### config.mk
export PLATFORM = asap7
export DESIGN_NAME = packet_split
export DESIGN_NICKNAME = d
export VERILOG_FILES = /design/src/rtl/packet_split_pkg.sv /design/src/rtl/split_out_reg.sv /design/src/rtl/packet_split.sv
export SDC_FILE = /design/constraint.sdc
export NUM_CORES = 1
export LEC_CHECK = 0
export BUFFER_PORTS_ARGS = -buffer_cell BUFx2_ASAP7_75t_R
export CORE_UTILIZATION = 59
export CORNER = BC
export DETAILED_ROUTE_END_ITERATION = 10
export GPL_TIMING_DRIVEN = 0
export PLACE_DENSITY_LB_ADDON = 0.15
export SLEW_MARGIN = 20
export SYNTH_ARGS = -nofsm -noshare
export SYNTH_HDL_FRONTEND = slang
export SYNTH_HIERARCHICAL = 1
export SYNTH_MINIMUM_KEEP_SIZE = 0
export SYNTH_SLANG_ARGS = --single-unit
### constraint.sdc
# times in ps, capacitances in fF
create_clock -name clk -period 465 [get_ports clk]
set_input_delay 93 -clock clk [delete_from_list [all_inputs] [get_ports clk]]
set_output_delay 93 -clock clk [all_outputs]
set_load 0.5 [all_outputs]
### src/rtl/packet_split_pkg.sv
// Shared types and defaults for the packet splitter: framing-state encoding,
// default word widths and the statistics counter width.
package packet_split_pkg;

  localparam int DATA_W_DEF = 64;
  localparam int CTRL_W_DEF = 8;
  localparam int CNT_W      = 16;

  localparam logic [CNT_W-1:0] CNT_ONE = CNT_W'(1);

  typedef enum logic [1:0] {
    ST_IDLE = 2'b00,
    ST_HDR  = 2'b01,
    ST_BODY = 2'b10,
    ST_BAD  = 2'b11
  } state_e;

  // Preferred port wins if it has room, otherwise the other one.
  function automatic logic pick_port(input logic pref, input logic rdy0, input logic rdy1);
    logic pref_rdy;
    pref_rdy = pref ? rdy1 : rdy0;
    return pref_rdy ? pref : ~pref;
  endfunction

endpackage

### src/rtl/split_out_reg.sv
// One output port's registered stage: strobe follows wr_en each cycle,
// ctrl/data capture only on a write and otherwise hold.
module split_out_reg
  import packet_split_pkg::*;
#(
  parameter int DATA_WIDTH = DATA_W_DEF,
  parameter int CTRL_WIDTH = CTRL_W_DEF
) (
  input  logic                  clk,
  input  logic                  reset,
  input  logic                  wr_en,
  input  logic [CTRL_WIDTH-1:0] ctrl_in,
  input  logic [DATA_WIDTH-1:0] data_in,
  output logic                  out_wr,
  output logic [CTRL_WIDTH-1:0] out_ctrl,
  output logic [DATA_WIDTH-1:0] out_data
);

  logic                  wr_d,   wr_q;
  logic [CTRL_WIDTH-1:0] ctrl_d, ctrl_q;
  logic [DATA_WIDTH-1:0] data_d, data_q;

  always_comb begin
    // NOTE: every signal gets its hold value first so no path leaves it unassigned (no latch).
    wr_d   = wr_en;
    ctrl_d = ctrl_q;
    data_d = data_q;
    if (wr_en) begin
      ctrl_d = ctrl_in;
      data_d = data_in;
    end
  end

  // NOTE: state registers use non-blocking assignment and are all cleared by reset.
  always_ff @(posedge clk or posedge reset) begin
    if (reset) begin
      wr_q   <= 1'b0;
      ctrl_q <= '0;
      data_q <= '0;
    end else begin
      wr_q   <= wr_d;
      ctrl_q <= ctrl_d;
      data_q <= data_d;
    end
  end

  assign out_wr   = wr_q;
  assign out_ctrl = ctrl_q;
  assign out_data = data_q;

endmodule

### src/rtl/packet_split.sv
// Steers framed packets from one upstream stream to one of two output ports,
// alternating preference per packet and counting packets and dropped words.
module packet_split
  import packet_split_pkg::*;
#(
  parameter int DATA_WIDTH = DATA_W_DEF,
  parameter int CTRL_WIDTH = CTRL_W_DEF
) (
  input  logic                  clk,
  input  logic                  reset,
  input  logic                  in_wr,
  input  logic [CTRL_WIDTH-1:0] in_ctrl,
  input  logic [DATA_WIDTH-1:0] in_data,
  output logic                  in_rdy,
  output logic                  out_wr0,
  output logic [CTRL_WIDTH-1:0] out_ctrl0,
  output logic [DATA_WIDTH-1:0] out_data0,
  output logic                  out_wr1,
  output logic [CTRL_WIDTH-1:0] out_ctrl1,
  output logic [DATA_WIDTH-1:0] out_data1,
  input  logic                  out_rdy0,
  input  logic                  out_rdy1,
  output logic                  sel,
  output logic [1:0]            state,
  output logic [CNT_W-1:0]      pkt_cnt0,
  output logic [CNT_W-1:0]      pkt_cnt1,
  output logic [CNT_W-1:0]      drop_cnt
);

  state_e           state_d, state_q;
  logic             sel_d,   sel_q;
  logic             pref_d,  pref_q;
  logic [CNT_W-1:0] pkt0_d,  pkt0_q;
  logic [CNT_W-1:0] pkt1_d,  pkt1_q;
  logic [CNT_W-1:0] drop_d,  drop_q;

  logic rdy;
  logic accept;
  logic is_ctrl;
  logic dest;
  logic fwd0, fwd1;

  always_comb begin
    state_d = state_q;
    sel_d   = sel_q;
    pref_d  = pref_q;
    pkt0_d  = pkt0_q;
    pkt1_d  = pkt1_q;
    drop_d  = drop_q;
    fwd0    = 1'b0;
    fwd1    = 1'b0;
    dest    = sel_q;
    is_ctrl = (in_ctrl != '0);

    // Mid-packet only the locked port's room matters.
    unique case (state_q)
      ST_IDLE:         rdy = out_rdy0 | out_rdy1;
      ST_HDR, ST_BODY: rdy = sel_q ? out_rdy1 : out_rdy0;
      default:         rdy = 1'b0;
    endcase
    accept = in_wr & rdy;

    if (in_wr && !rdy) begin
      drop_d = drop_q + CNT_ONE;
    end

    unique case (state_q)
      ST_IDLE: begin
        if (accept) begin
          if (is_ctrl) begin
            dest    = pick_port(pref_q, out_rdy0, out_rdy1);
            sel_d   = dest;
            state_d = ST_HDR;
            fwd0    = ~dest;
            fwd1    = dest;
          end else begin
            drop_d = drop_q + CNT_ONE;
          end
        end
      end
      ST_HDR: begin
        if (accept) begin
          fwd0 = ~sel_q;
          fwd1 = sel_q;
          if (!is_ctrl) begin
            state_d = ST_BODY;
          end
        end
      end
      ST_BODY: begin
        if (accept) begin
          fwd0 = ~sel_q;
          fwd1 = sel_q;
          if (is_ctrl) begin
            state_d = ST_IDLE;
            pref_d  = ~pref_q;
            if (sel_q) pkt1_d = pkt1_q + CNT_ONE;
            else       pkt0_d = pkt0_q + CNT_ONE;
          end
        end
      end
      default: state_d = ST_IDLE;
    endcase
  end

  always_ff @(posedge clk or posedge reset) begin
    if (reset) begin
      state_q <= ST_IDLE;
      sel_q   <= 1'b0;
      pref_q  <= 1'b0;
      pkt0_q  <= '0;
      pkt1_q  <= '0;
      drop_q  <= '0;
    end else begin
      state_q <= state_d;
      sel_q   <= sel_d;
      pref_q  <= pref_d;
      pkt0_q  <= pkt0_d;
      pkt1_q  <= pkt1_d;
      drop_q  <= drop_d;
    end
  end

  split_out_reg #(
    .DATA_WIDTH(DATA_WIDTH),
    .CTRL_WIDTH(CTRL_WIDTH)
  ) u_out0 (
    .clk     (clk),
    .reset   (reset),
    .wr_en   (fwd0),
    .ctrl_in (in_ctrl),
    .data_in (in_data),
    .out_wr  (out_wr0),
    .out_ctrl(out_ctrl0),
    .out_data(out_data0)
  );

  split_out_reg #(
    .DATA_WIDTH(DATA_WIDTH),
    .CTRL_WIDTH(CTRL_WIDTH)
  ) u_out1 (
    .clk     (clk),
    .reset   (reset),
    .wr_en   (fwd1),
    .ctrl_in (in_ctrl),
    .data_in (in_data),
    .out_wr  (out_wr1),
    .out_ctrl(out_ctrl1),
    .out_data(out_data1)
  );

  assign in_rdy   = rdy;
  assign sel      = sel_q;
  assign state    = state_q;
  assign pkt_cnt0 = pkt0_q;
  assign pkt_cnt1 = pkt1_q;
  assign drop_cnt = drop_q;

endmodule

== Word level (Yosys, flattened, before mapping) ==
Index checks and enable logic that the tools add are counted.
Word-level totals
  register bits: 198
  input port bits: 77
  output and inout port bits: 198
  logic and storage cells: 61
Operators by class
  add/sub/neg operators: 3
  eq/ne operators: 8
  mux-type cells: 23
  bitwise gates (word level): 5
  reductions and logical operators: 10
Operators by type and width (count)
  16-bit 2-to-1 mux: 4
  16-bit by 1-bit adder with 16-bit output (second input constant): 3
  2-bit 2-to-1 mux: 6
  2-bit inequality test (second input constant): 6
  1-bit 2-to-1 mux: 9
  4-bit AND reduction: 2
  8-bit nonzero test: 1
  1-bit one-hot mux with 2 select lines: 3
  2-bit one-hot mux with 3 select lines: 1
  3-bit AND reduction: 2
  6-bit AND reduction: 1
  1-bit NOT: 3
  2-bit by 1-bit equality test with 1-bit output (second input constant): 1
  2-bit equality test (second input constant): 1
  2-bit zero test: 1
  2-bit OR reduction: 1
  1-bit bitwise AND: 1
  1-bit logical AND: 1
  1-bit zero test: 1
  1-bit bitwise OR: 1

== Longest topological paths before layout ==
Gate-level depths: netlist of run 1.
  depth after elaboration: 9
  mapped depth: 12

== Hierarchy ==
Netlist of run 1, hierarchy kept.
Modules (own cells, without submodules)
  split_out_reg: instances 2, cells an instance 380, area each 49.893 um^2
  packet_split: instances 1, cells an instance 277, area each 41.582 um^2

== Worst setup path after synthesis of run 1 ==
No wires, ideal clock.
  kind: input to register
  start: in out_rdy1
  end: reg u_out1.data_q[10], in the netlist u_out1/out_data[10]
  library setup time: 14.6 ps
  arrival time: 285.2 ps
  required time: 450.4 ps
  setup slack: 165.1 ps
  cell stages on the path: 11
  path buffers: 4
  cell sequence: INVx1 > OA211x2 > BUFx6f > OR2x2 > BUFx2 > NOR2x1 > AO32x1 > BUFx6f > BUFx5 > NAND2x1 > OA21x2
Between the ends
  longest elaborated chain between the ends: 5
  elaborated cells between the ends (all ways): 10
  classes of those cells: mux: 8; bitwise: 2
Ends and longest elaborated chain
  start: declaration: RTL line packet_split.sv:22  | input logic out_rdy1,
  1-bit 2-to-1 mux, or another cell as far along: RTL line packet_split.sv:58  | ST_HDR, ST_BODY: rdy = sel_q ? out_rdy1 : out_rdy0;
  1-bit one-hot mux with 2 select lines / 1-bit 2-to-1 mux (equally long branches): RTL line packet_split.sv:56, packet_split_pkg.sv:22
  1-bit bitwise AND / 1-bit 2-to-1 mux (equally long branches): RTL line packet_split.sv:61, packet_split.sv:70
  1-bit 2-to-1 mux (on tied branches): RTL line packet_split.sv:69, packet_split.sv:82, packet_split.sv:91
  1-bit one-hot mux with 2 select lines (*): RTL line packet_split.sv:67  | unique case (state_q)
  net fwd1: RTL line packet_split.sv:41  | logic fwd0, fwd1;
  end signal: assignment: RTL line split_out_reg.sv:43  | data_q <= data_d;
  end: declaration: RTL line split_out_reg.sv:21  | logic [DATA_WIDTH-1:0] data_d, data_q;
The timed path passes the listed nets; every way through them passes the cells marked *.
A chain may end at the register's enable or synchronous reset.

== Worst setup path in the final report of run 1 ==
  start: reg state_q[1], in the netlist state[1]
  end: out in_rdy
Between the ends
  longest elaborated chain between the ends: 3
  elaborated cells between the ends (all ways): 5
  classes of those cells: eq/ne: 2; mux: 1; reduce/logical: 2
Ends and longest elaborated chain
  start: declaration: RTL line packet_split.sv:30  | state_e state_d, state_q;
  start signal: assignment: RTL line packet_split.sv:115  | state_q <= state_d;
  2-bit equality test / 2-bit by 1-bit equality test with 1-bit output (equally long branches): RTL line packet_split.sv:56  | unique case (state_q)
  2-bit OR reduction (no line)
  1-bit one-hot mux with 2 select lines (*): RTL line packet_split.sv:56
  end: declaration: RTL line packet_split.sv:14  | output logic in_rdy,
Every way passes the cells marked *; elsewhere a longest branch is shown, timed or not.

==> impl_results.rst, run 1 <==
.. list-table::
   :header-rows: 1

   * - Metric
     - Value
   * - Outcome
     - finished clean
   * - Antenna Violating Nets Remaining
     - 0
   * - Headroom to the max-slew limit
     - 0.415
   * - Fraction of final layout cells with drive strength greater than 1
     - 0.356
   * - Clock insertion delay at the later pin of the skew report
     - approximately 64 ps
   * - Final Core Density
     - 0.759
   * - List of cells traversed by the critical path
     - NAND2x2, OA211x2, BUFx6f, NOR2x1, BUFx2
   * - Worst hold slack
     - about 42 ps
   * - Total clock buffers created by CTS
     - 17
   * - Worst Setup Path Type
     - register to primary output
   * - Count of final hold-check violations
     - 0
   * - Wire length of the first global-routing pass
     - around 4.8 mm
   * - Cts-stage hold buffer count
     - 0
   * - Worst Setup Start Kind
     - register
   * - Fraction of the cycle the final worst path needs
     - 0.660
   * - Total detailed-routing wirelength
     - roughly 3.0 mm
   * - Post-Synthesis Mean Instance Area
     - between 0.1 and 0.15 µm²
   * - Top Ports
     - about 280
   * - Crit. End Element
     - primary output
   * - Fin crit period
     - 307 ps
   * - Arrival time worst endpoint
     - between 200 and 250 ps
   * - Die area
     - a little over 300 µm²
   * - Biggest area contributors in the synthesized netlist
     - DFFASRHQNx1 (53%), INVx1 (11%), OA21x2 (11%), NAND2x1 (9.2%), XNOR2x2 (3.2%)
   * - Area fraction of the dominant cell type after synthesis
     - 0.531
   * - Largest net degree at the start of global routing
     - 53
   * - Crit-path leading delay family
     - flip-flops
   * - Die span in x
     - 17.5 µm
   * - Post-synthesis instance area
     - roughly 140 µm²
   * - # diodes
     - 0
   * - Total of max-cap violations
     - 0
   * - Max incr delay on CP
     - 61 ps
   * - DRC viols
     - 0
   * - Setup repair after global routing missed its margin
     - no
   * - Final weighted congestion of routability-driven global placement
     - 0.569
   * - Worst Hold Class
     - register to register
   * - Tot GR Track Use
     - 0.121
   * - DR vias/cell
     - approximately 6.1
   * - Port Buffers
     - ~270
   * - Synth area leader
     - DFFASRHQNx1
   * - DP Area
     - ~170 µm²
   * - Count of standard-cell rows
     - 57
   * - Via count of the first global-routing pass
     - approximately 9600
   * - Deepest level of the CTS H-tree
     - 4
   * - Largest fanout of any net on the critical path
     - 7
   * - Total number of vias
     - between 10000 and 15000
   * - TritonCTS clock tree
     - done
   * - Vertical die dimension
     - between 15 and 20 µm
   * - Estimated wirelength of the detail-placed design
     - around 2.3 mm
   * - Nets
     - 1606
   * - Synth cell types
     - 31
   * - Transition time at the pin with the least slew margin
     - around 190 ps
   * - Clock net sink count
     - ~200
   * - Post-route cell area
     - approximately 180 µm²
   * - Routed wire length per instance
     - ~1.8 µm
   * - Warning count from the yosys run
     - 34
   * - Total power
     - roughly 0.0031 W
   * - Maximum clock insertion buffer count
     - 2
   * - Slew Viols, Final
     - 0
   * - Number of synthesized register bits
     - around 200
   * - Max stage delay cell, worst path
     - DFFASRHQNx1
   * - Post-CTS clock slew at the launch and capture registers of the worst setup and hold paths
     - roughly 16 ps
   * - Detailed-routing iteration count for the pre-antenna-repair pass
     - 3
   * - DRT iter0 DRCs
     - ~140
   * - Worst voltage drop across the vdd grid
     - 0.00574 V
   * - Total gr overflow
     - 0
   * - Setup-violating endpoint count in the final report
     - 0
   * - Data required time at the worst endpoint
     - 372 ps
   * - Area added between synthesis and finish
     - 27.6%
   * - Main synth FF type
     - DFFASRHQNx1
   * - Buffer type at the clock tree root
     - BUFx4
   * - Max Clock Skew
     - 4.65 ps
   * - Post-CTS setup buffer count
     - 0
   * - Slack of the worst reg-to-reg path
     - around 160 ps
   * - Max Fclk
     - approximately 3.3 GHz
   * - Initial cell density of the core
     - 0.595
   * - Sequential cell area fraction in the yosys report
     - 0.531
   * - Async SR Flop Fraction
     - 1.00
   * - CORE AREA
     - around 240 µm²
   * - Power density cells
     - about 17000 mW/mm²
   * - LEAKAGE
     - ~90 nW
   * - Gate count after technology mapping
     - about 1000
   * - Number of instances resized during post-cts repair
     - 0
   * - Crit path buf inv count
     - 2
   * - Total negative slack for setup checks
     - 0 ps
[worst reg2reg max path: stages (launching register included)]
cell,delay (ps)
DFFASRHQNx1,61
NAND2x2,25
OA211x2,25
BUFx6f,14
OR2x2,15
BUFx2,23
NOR2x1,18
AO32x1,30
BUFx6f,19
BUFx5,25
NAND2x1,17
OA21x2,17
[cell usage in the layout, fill, tap and decap left out, drive strengths merged]
cell type	synthesis	final
OA21	147	147
AO21	2	2
OA22	1	1
AOI21	3	3
OA211	2	2
TIEHI	3	198
AOI22	1	1
AO211	1	1
AND5	1	1
XNOR2	38	38
OAI21	8	8
AO32	1	1
INV	347	354
OR3	28	28
BUF	41	338
CKINVDC	0	5
OR4	28	28
AND4	1	1
AND2	10	10
OR5	9	9
OR2	6	6
NAND2	150	150
NOR2	10	10
AO22	1	1
DFFASRHQN	198	198
[flip-flops by register name (all words and copies together), names as in the netlist, 2 cells and up]
signal	flops
drop_cnt	16
pkt_cnt0	16
pkt_cnt1	16
state	2
u_out0/out_ctrl	8
u_out0/out_data	64
u_out1/out_ctrl	8
u_out1/out_data	64
[power breakdown]
| part | total [W] | switching, W | leakage (nW) | internal [W] |
|---|---|---|---|---|
| Clock | 0.000492 | 0.000261 | 4.39 | 0.000231 |
| Combinational | 0.00145 | 0.000664 | 62.4 | 0.000787 |
| Sequential | 0.00114 | 0.000108 | 23.7 | 0.00103 |
[metal layers]
metal | routed length (µm) | up-vias | part of all wire | global-route usage
M1 | - | 3791 | - | -
M2 | 986 | 5343 | 0.32 | 0.262
M3 | 1510 | 714 | 0.50 | 0.251
M4 | 398 | 170 | 0.13 | 0.0487
M5 | 149 | 0 | 0.049 | 0.0365
M6 | 0 | 0 | 0 | 0
M7 | 0 | - | 0 | 0
[worst paths after layout]
check                                        start  cells past startpoint                              end
min in group asynchronous                    reset                      2  u_out0/out_data[62]$_DFFE_PP0P_
min reg2reg                pkt_cnt1[3]$_DFFE_PP0P_                      1          pkt_cnt1[3]$_DFFE_PP0P_
max reg2reg                   state[1]$_DFFE_PP0P_                     11  u_out1/out_data[54]$_DFFE_PP0P_
min                        pkt_cnt1[3]$_DFFE_PP0P_                      1          pkt_cnt1[3]$_DFFE_PP0P_
max in group asynchronous                    reset                      3  u_out1/out_data[36]$_DFFE_PP0P_
max                           state[1]$_DFFE_PP0P_                      5                           in_rdy
[area by class of cell]
class	instances	area, µm²
Buffer	41	5.26
Clock buffer	19	3.51
Clock inverter	12	2.41
Fill cell	1262	57.2
Inverter	347	15.2
Multi-Input combinational cell	448	45.7
Sequential cell	198	75.1
Tap cell	114	3.32
Tie cell	198	8.66
Timing Repair Buffer	278	21.3
[metrics by stage]
step,instances,worst slack [ps]
floorplan,1232,165
global placement,1620,134
detailed placement,1624,132
CTS,1655,159
global route,1655,151
finish,1655,158
[Yosys cell counts (2+ instances only)]
master / count
OR5x1: 9
AO21x1: 2
AOI21x1: 3
DFFASRHQNx1: 198
BUFx6f: 18
OA211x2: 2
OAI21x1: 8
OR4x1: 28
BUFx5: 10
NAND2x1: 149
OA21x2: 147
NOR2x1: 10
BUFx2: 5
XNOR2x2: 28
OR3x1: 28
AND2x2: 10
BUFx4f: 2
INVx1: 347
OR2x2: 6
XNOR2x1: 10
BUFx12f: 2
TIEHIx1: 3
BUFx3: 4
[logic make-up after synthesis]
| group | after synthesis | synth area share |
|---|---|---|
| flops | 198 | 0.531 |
| other cells | 3 | 0.000928 |
| simple gates | 243 | 0.156 |
| xor+xnor | 38 | 0.0441 |
| compound gates | 167 | 0.124 |
| buf+inv | 388 | 0.145 |
Note: power is estimated with default switching activity, not from simulation.
==> run 2: changes to the inputs <==
--- a/config.mk
+++ b/config.mk
@@ -6,7 +6,7 @@
 export NUM_CORES = 1
 export LEC_CHECK = 0
 export BUFFER_PORTS_ARGS = -buffer_cell BUFx2_ASAP7_75t_R
-export CORE_UTILIZATION = 59
+export CORE_UTILIZATION = 49
 export CORNER = BC
 export DETAILED_ROUTE_END_ITERATION = 10
 export GPL_TIMING_DRIVEN = 0
==> constraint.sdc (replaced) <==
# times in ps, capacitances in fF
create_clock -name clk -period 250 [get_ports clk]
set_input_delay 50 -clock clk [delete_from_list [all_inputs] [get_ports clk]]
set_output_delay 50 -clock clk [all_outputs]
set_load 0.5 [all_outputs]
==> run 2 against run 1 <==
  * The run now ends with setup timing unresolved
  * Global-route usage down 1.6 points
  * Count of clock-buffer cells in the layout up 4
  * Wire length increased by 3.3%
  * Flip-flop and latch count is the same
  * Largest cell class unchanged
==> impl_results.rst, run 2 (synthesis gave the netlist of run 1 again) <==
.. list-table::
   :header-rows: 1

   * - Metric
     - Value
   * - Fraction of the cycle the final worst path needs
     - 1.02
   * - Routed wire length per instance
     - 1.87 µm (+1.6%)
   * - M4 wirelength from detailed routing
     - 346 µm (-13%)
   * - DRT iter0 DRCs
     - 198 (+45%)
   * - Slew Viols, Final
     - 0 (unchanged)
   * - Switch share
     - 0.323 (-0.0121)
   * - DP Area
     - 176 µm² (+0.76%)
   * - Total M3 wirelength after detailed routing
     - 1.51 mm (unchanged)
   * - Max Fclk
     - 3.94 GHz
   * - Violated checks
     - setup timing
   * - Port Buffers
     - 274 (unchanged)
   * - Worst Setup Path Type
     - register to register
   * - Outcome
     - finished, violations left
   * - Crit-path leading delay family
     - compound AO/OA/AOI/OAI gates
   * - Max incr delay on CP
     - 43 ps (-18 ps)
   * - Internal Power
     - 0.00407 W (+98%)
   * - Most used cell, CP
     - BUFx6f
   * - Total of max-cap violations
     - 0 (unchanged)
   * - Register-to-Register Path Depth
     - 11 (unchanged)
   * - Final Core Density
     - 0.651 (-0.108)
   * - Routed length on M2
     - 1.15 mm (+16%)
   * - Setup-violating endpoint count in the final report
     - 78 (+78)
   * - Max stage delay cell, worst path
     - DFFASRHQNx1
   * - Data required time at the worst endpoint
     - 299 ps (-73 ps)
   * - Top Ports
     - 275 (unchanged)
   * - Die area
     - 360 µm² (+18%)
   * - Worst hold endpoint
     - u_out0/out_data[22]$_DFFE_PP0P_
   * - Detailed-routing iteration count for the pre-antenna-repair pass
     - 4 (+1)
   * - Total gr overflow
     - 0 (unchanged)
   * - Largest net degree at the start of global routing
     - 33 (-38%)
   * - Crit path buf inv count
     - 4 (+2)
   * - Via count of the first global-routing pass
     - 9536 (-0.84%)
   * - List of cells traversed by the critical path
     - BUFx6f, BUFx6f, OA22x2, NAND2x2, OR2x6, NOR2x2, AO32x2, BUFx6f, BUFx12f, NAND2x1, OA21x2
   * - Sequential fraction of design power
     - 0.352 (-0.018)
   * - Worst Hold Class
     - primary input to register
   * - Power density cells
     - 32500 mW/mm² (+90%)
   * - Antenna Violating Nets Remaining
     - 0 (unchanged)
   * - Total clock buffers created by CTS
     - 17 (unchanged)
   * - Hold Crit Start
     - in_data[22]
   * - Proportion of power drawn by the clock network
     - 0.159 (about the same)
   * - CORE AREA
     - 284 µm² (+19%)
   * - Fraction of final layout cells with drive strength greater than 1
     - 0.370 (+0.0138)
   * - # diodes
     - 0 (unchanged)
   * - Vertical die dimension
     - 19.0 µm (+8.6%)
   * - Arrival time worst endpoint
     - 303 ps (+89 ps)
   * - Sw power
     - 0.00194 W (+88%)
   * - Area added between synthesis and finish
     - 30.8%
   * - DR vias/cell
     - 5.95 (-1.7%)
   * - Slack of the worst reg-to-reg path
     - -4 ps (-162 ps)
   * - Transition time at the pin with the least slew margin
     - 92.5 ps (-94.7 ps)
   * - Wire length of the first global-routing pass
     - 4.88 mm (+2.5%)
   * - Count of standard-cell rows
     - 62 (+8.8%)
   * - Leading cell types in the layout, fill and taps excluded
     - INVx1 (343), BUFx2 (279), DFFASRHQNx1 (198), TIEHIx1 (198), OA21x2 (147)
   * - Worst reg2reg path endpoint
     - u_out1/out_data[49]$_DFFE_PP0P_
   * - Setup repair after global routing missed its margin
     - yes
   * - Clock net sink count
     - 198 (unchanged)
   * - Headroom to the max-slew limit
     - 0.711 (+0.296)
   * - Fin crit period
     - ~250 ps
   * - Estimated wirelength of the detail-placed design
     - 2.37 mm (+1.2%)
   * - Buffer type at the clock tree root
     - BUFx4
   * - Max Clock Skew
     - 5.43 ps (+0.782 ps)
   * - Worst voltage drop across the vdd grid
     - 0.00976 V (+70%)
   * - Post-CTS clock slew at the launch and capture registers of the worst setup and hold paths
     - 18 ps (+2 ps)
   * - Nets
     - 1624 (+1.1%)
   * - Total number of vias
     - 10000 (-0.070%)
   * - Total detailed-routing wirelength
     - 3.14 mm (+3.3%)
   * - Largest fanout of any net on the critical path
     - 10 (+3)
   * - Commonest non-fill, non-tap cell in the layout
     - INVx1
   * - TritonCTS clock tree
     - done
   * - Deepest level of the CTS H-tree
     - 4 (unchanged)
   * - Cell depth of the worst hold path
     - 4 (+3)
   * - Combinational Power Share
     - 0.489 (+0.018)
   * - Cts-stage hold buffer count
     - 0 (unchanged)
   * - Initial cell density of the core
     - 0.498 (-0.0967)
   * - Worst Setup Start Kind
     - register
   * - Maximum clock insertion buffer count
     - 2 (unchanged)
   * - LEAKAGE
     - 96.6 nW (+6.8%)
   * - DRC viols
     - 0 (unchanged)
   * - Final weighted congestion of routability-driven global placement
     - 0.550 (-3.2%)
   * - Source of the worst register-to-register timing path
     - state[0]$_DFFE_PP0P_
   * - Crit. End Element
     - register
   * - Post-route setup slack
     - -4.02 ps (-162 ps)
   * - Clock insertion delay at the later pin of the skew report
     - 65 ps (about the same)
   * - Count of final hold-check violations
     - 0 (unchanged)
   * - Post-route cell area
     - 185 µm² (+2.4%)
   * - Die span in x
     - 19.0 µm (+8.6%)
   * - Tot GR Track Use
     - 0.106 (-0.0156)
-- run 2: cell count changes in the layout (fill, tap and decap cells not counted), sizes merged --
cell | previous run | this run
BUF | 338 | 360
CKINVDC | 5 | 1
-- run 2: what timing repair did --
item,4_1_cts,5_1_grt
resized for setup,21,20
setup buffers,12,2
gates cloned,3,3
endpoints found under the hold margin,0,0
setup endpoints to repair,145,141
pin swaps,17,9
-- run 2: worst reg2reg max path, stage delays in order, from the launching register on --
cell and delay [ps]:
DFFASRHQNx1 43, BUFx6f 17, BUFx6f 13, OA22x2 21
NAND2x2 12, OR2x6 19, NOR2x2 8, AO32x2 32
BUFx6f 20, BUFx12f 24, NAND2x1 14, OA21x2 16
-- run 2: final cells by class --
type	instances	area [µm²]
fillers	1603	99.0
flip-flops and latches	198	75.1
multi-input cells	448	46.3
repair buffers	298	24.0
inverters	347	15.3
tie cells	198	8.66
plain buffers	39	6.71
clock buffers	23	4.33
well taps	124	3.62
clock inverters	8	0.977
-- run 2: metrics by stage --
| step | setup TNS (ps) | total power, W | hold slack [ps] | worst slack (ps) | instances |
|---|---|---|---|---|---|
| final | -140 | 0.00601 | 4.69 | -4.02 | 1683 |
| after global routing | -952 | 0.00621 | 0.747 | -11.2 | 1683 |
| after CTS | -100 | 0.00596 | 2.84 | -3.50 | 1679 |
| after detailed placement | -2497 | 0.00490 | 41.6 | -33.0 | 1635 |
| after global placement | -2589 | 0.00487 | 41.1 | -34.0 | 1630 |
| after floorplan | -622 | 0.00405 | 39.4 | -9.11 | 1232 |
-- run 2: power by group through the flow --
stage | Sequential (W) | Combinational [W] | Clock (W)
6_report | 0.00212 | 0.00294 | 0.000954
5_1_grt | 0.00214 | 0.00308 | 0.000993
4_1_cts | 0.00212 | 0.00288 | 0.000960
3_5_place_dp | 0.00215 | 0.00274 | 0
3_3_place_gp | 0.00216 | 0.00271 | 0
2_1_floorplan | 0.00214 | 0.00192 | 0
-- run 2: worst max path at each step --
stage                                                  to                  from  depth (start not counted)
after global placement    u_out1/out_data[54]$_DFFE_PP0P_  state[1]$_DFFE_PP0P_                         11
after global routing      u_out1/out_data[43]$_DFFE_PP0P_  state[0]$_DFFE_PP0P_                         11
after detailed placement  u_out1/out_data[49]$_DFFE_PP0P_  state[1]$_DFFE_PP0P_                         11
after CTS                 u_out1/out_data[43]$_DFFE_PP0P_  state[0]$_DFFE_PP0P_                         11
final                     u_out1/out_data[49]$_DFFE_PP0P_  state[0]$_DFFE_PP0P_                         11
after floorplan            u_out1/out_ctrl[0]$_DFFE_PP0P_  state[1]$_DFFE_PP0P_                         11
-- run 2: layer usage --
metal  part of all wire  global-route usage  vias to the layer above
M2                 0.36               0.232                     5420
M7                    0                   0                        -
M4                 0.11              0.0454                      162
M6                    0                   0                        0
M3                 0.48               0.212                      603
M5                0.045              0.0337                        0
M1                    -                   -                     3826
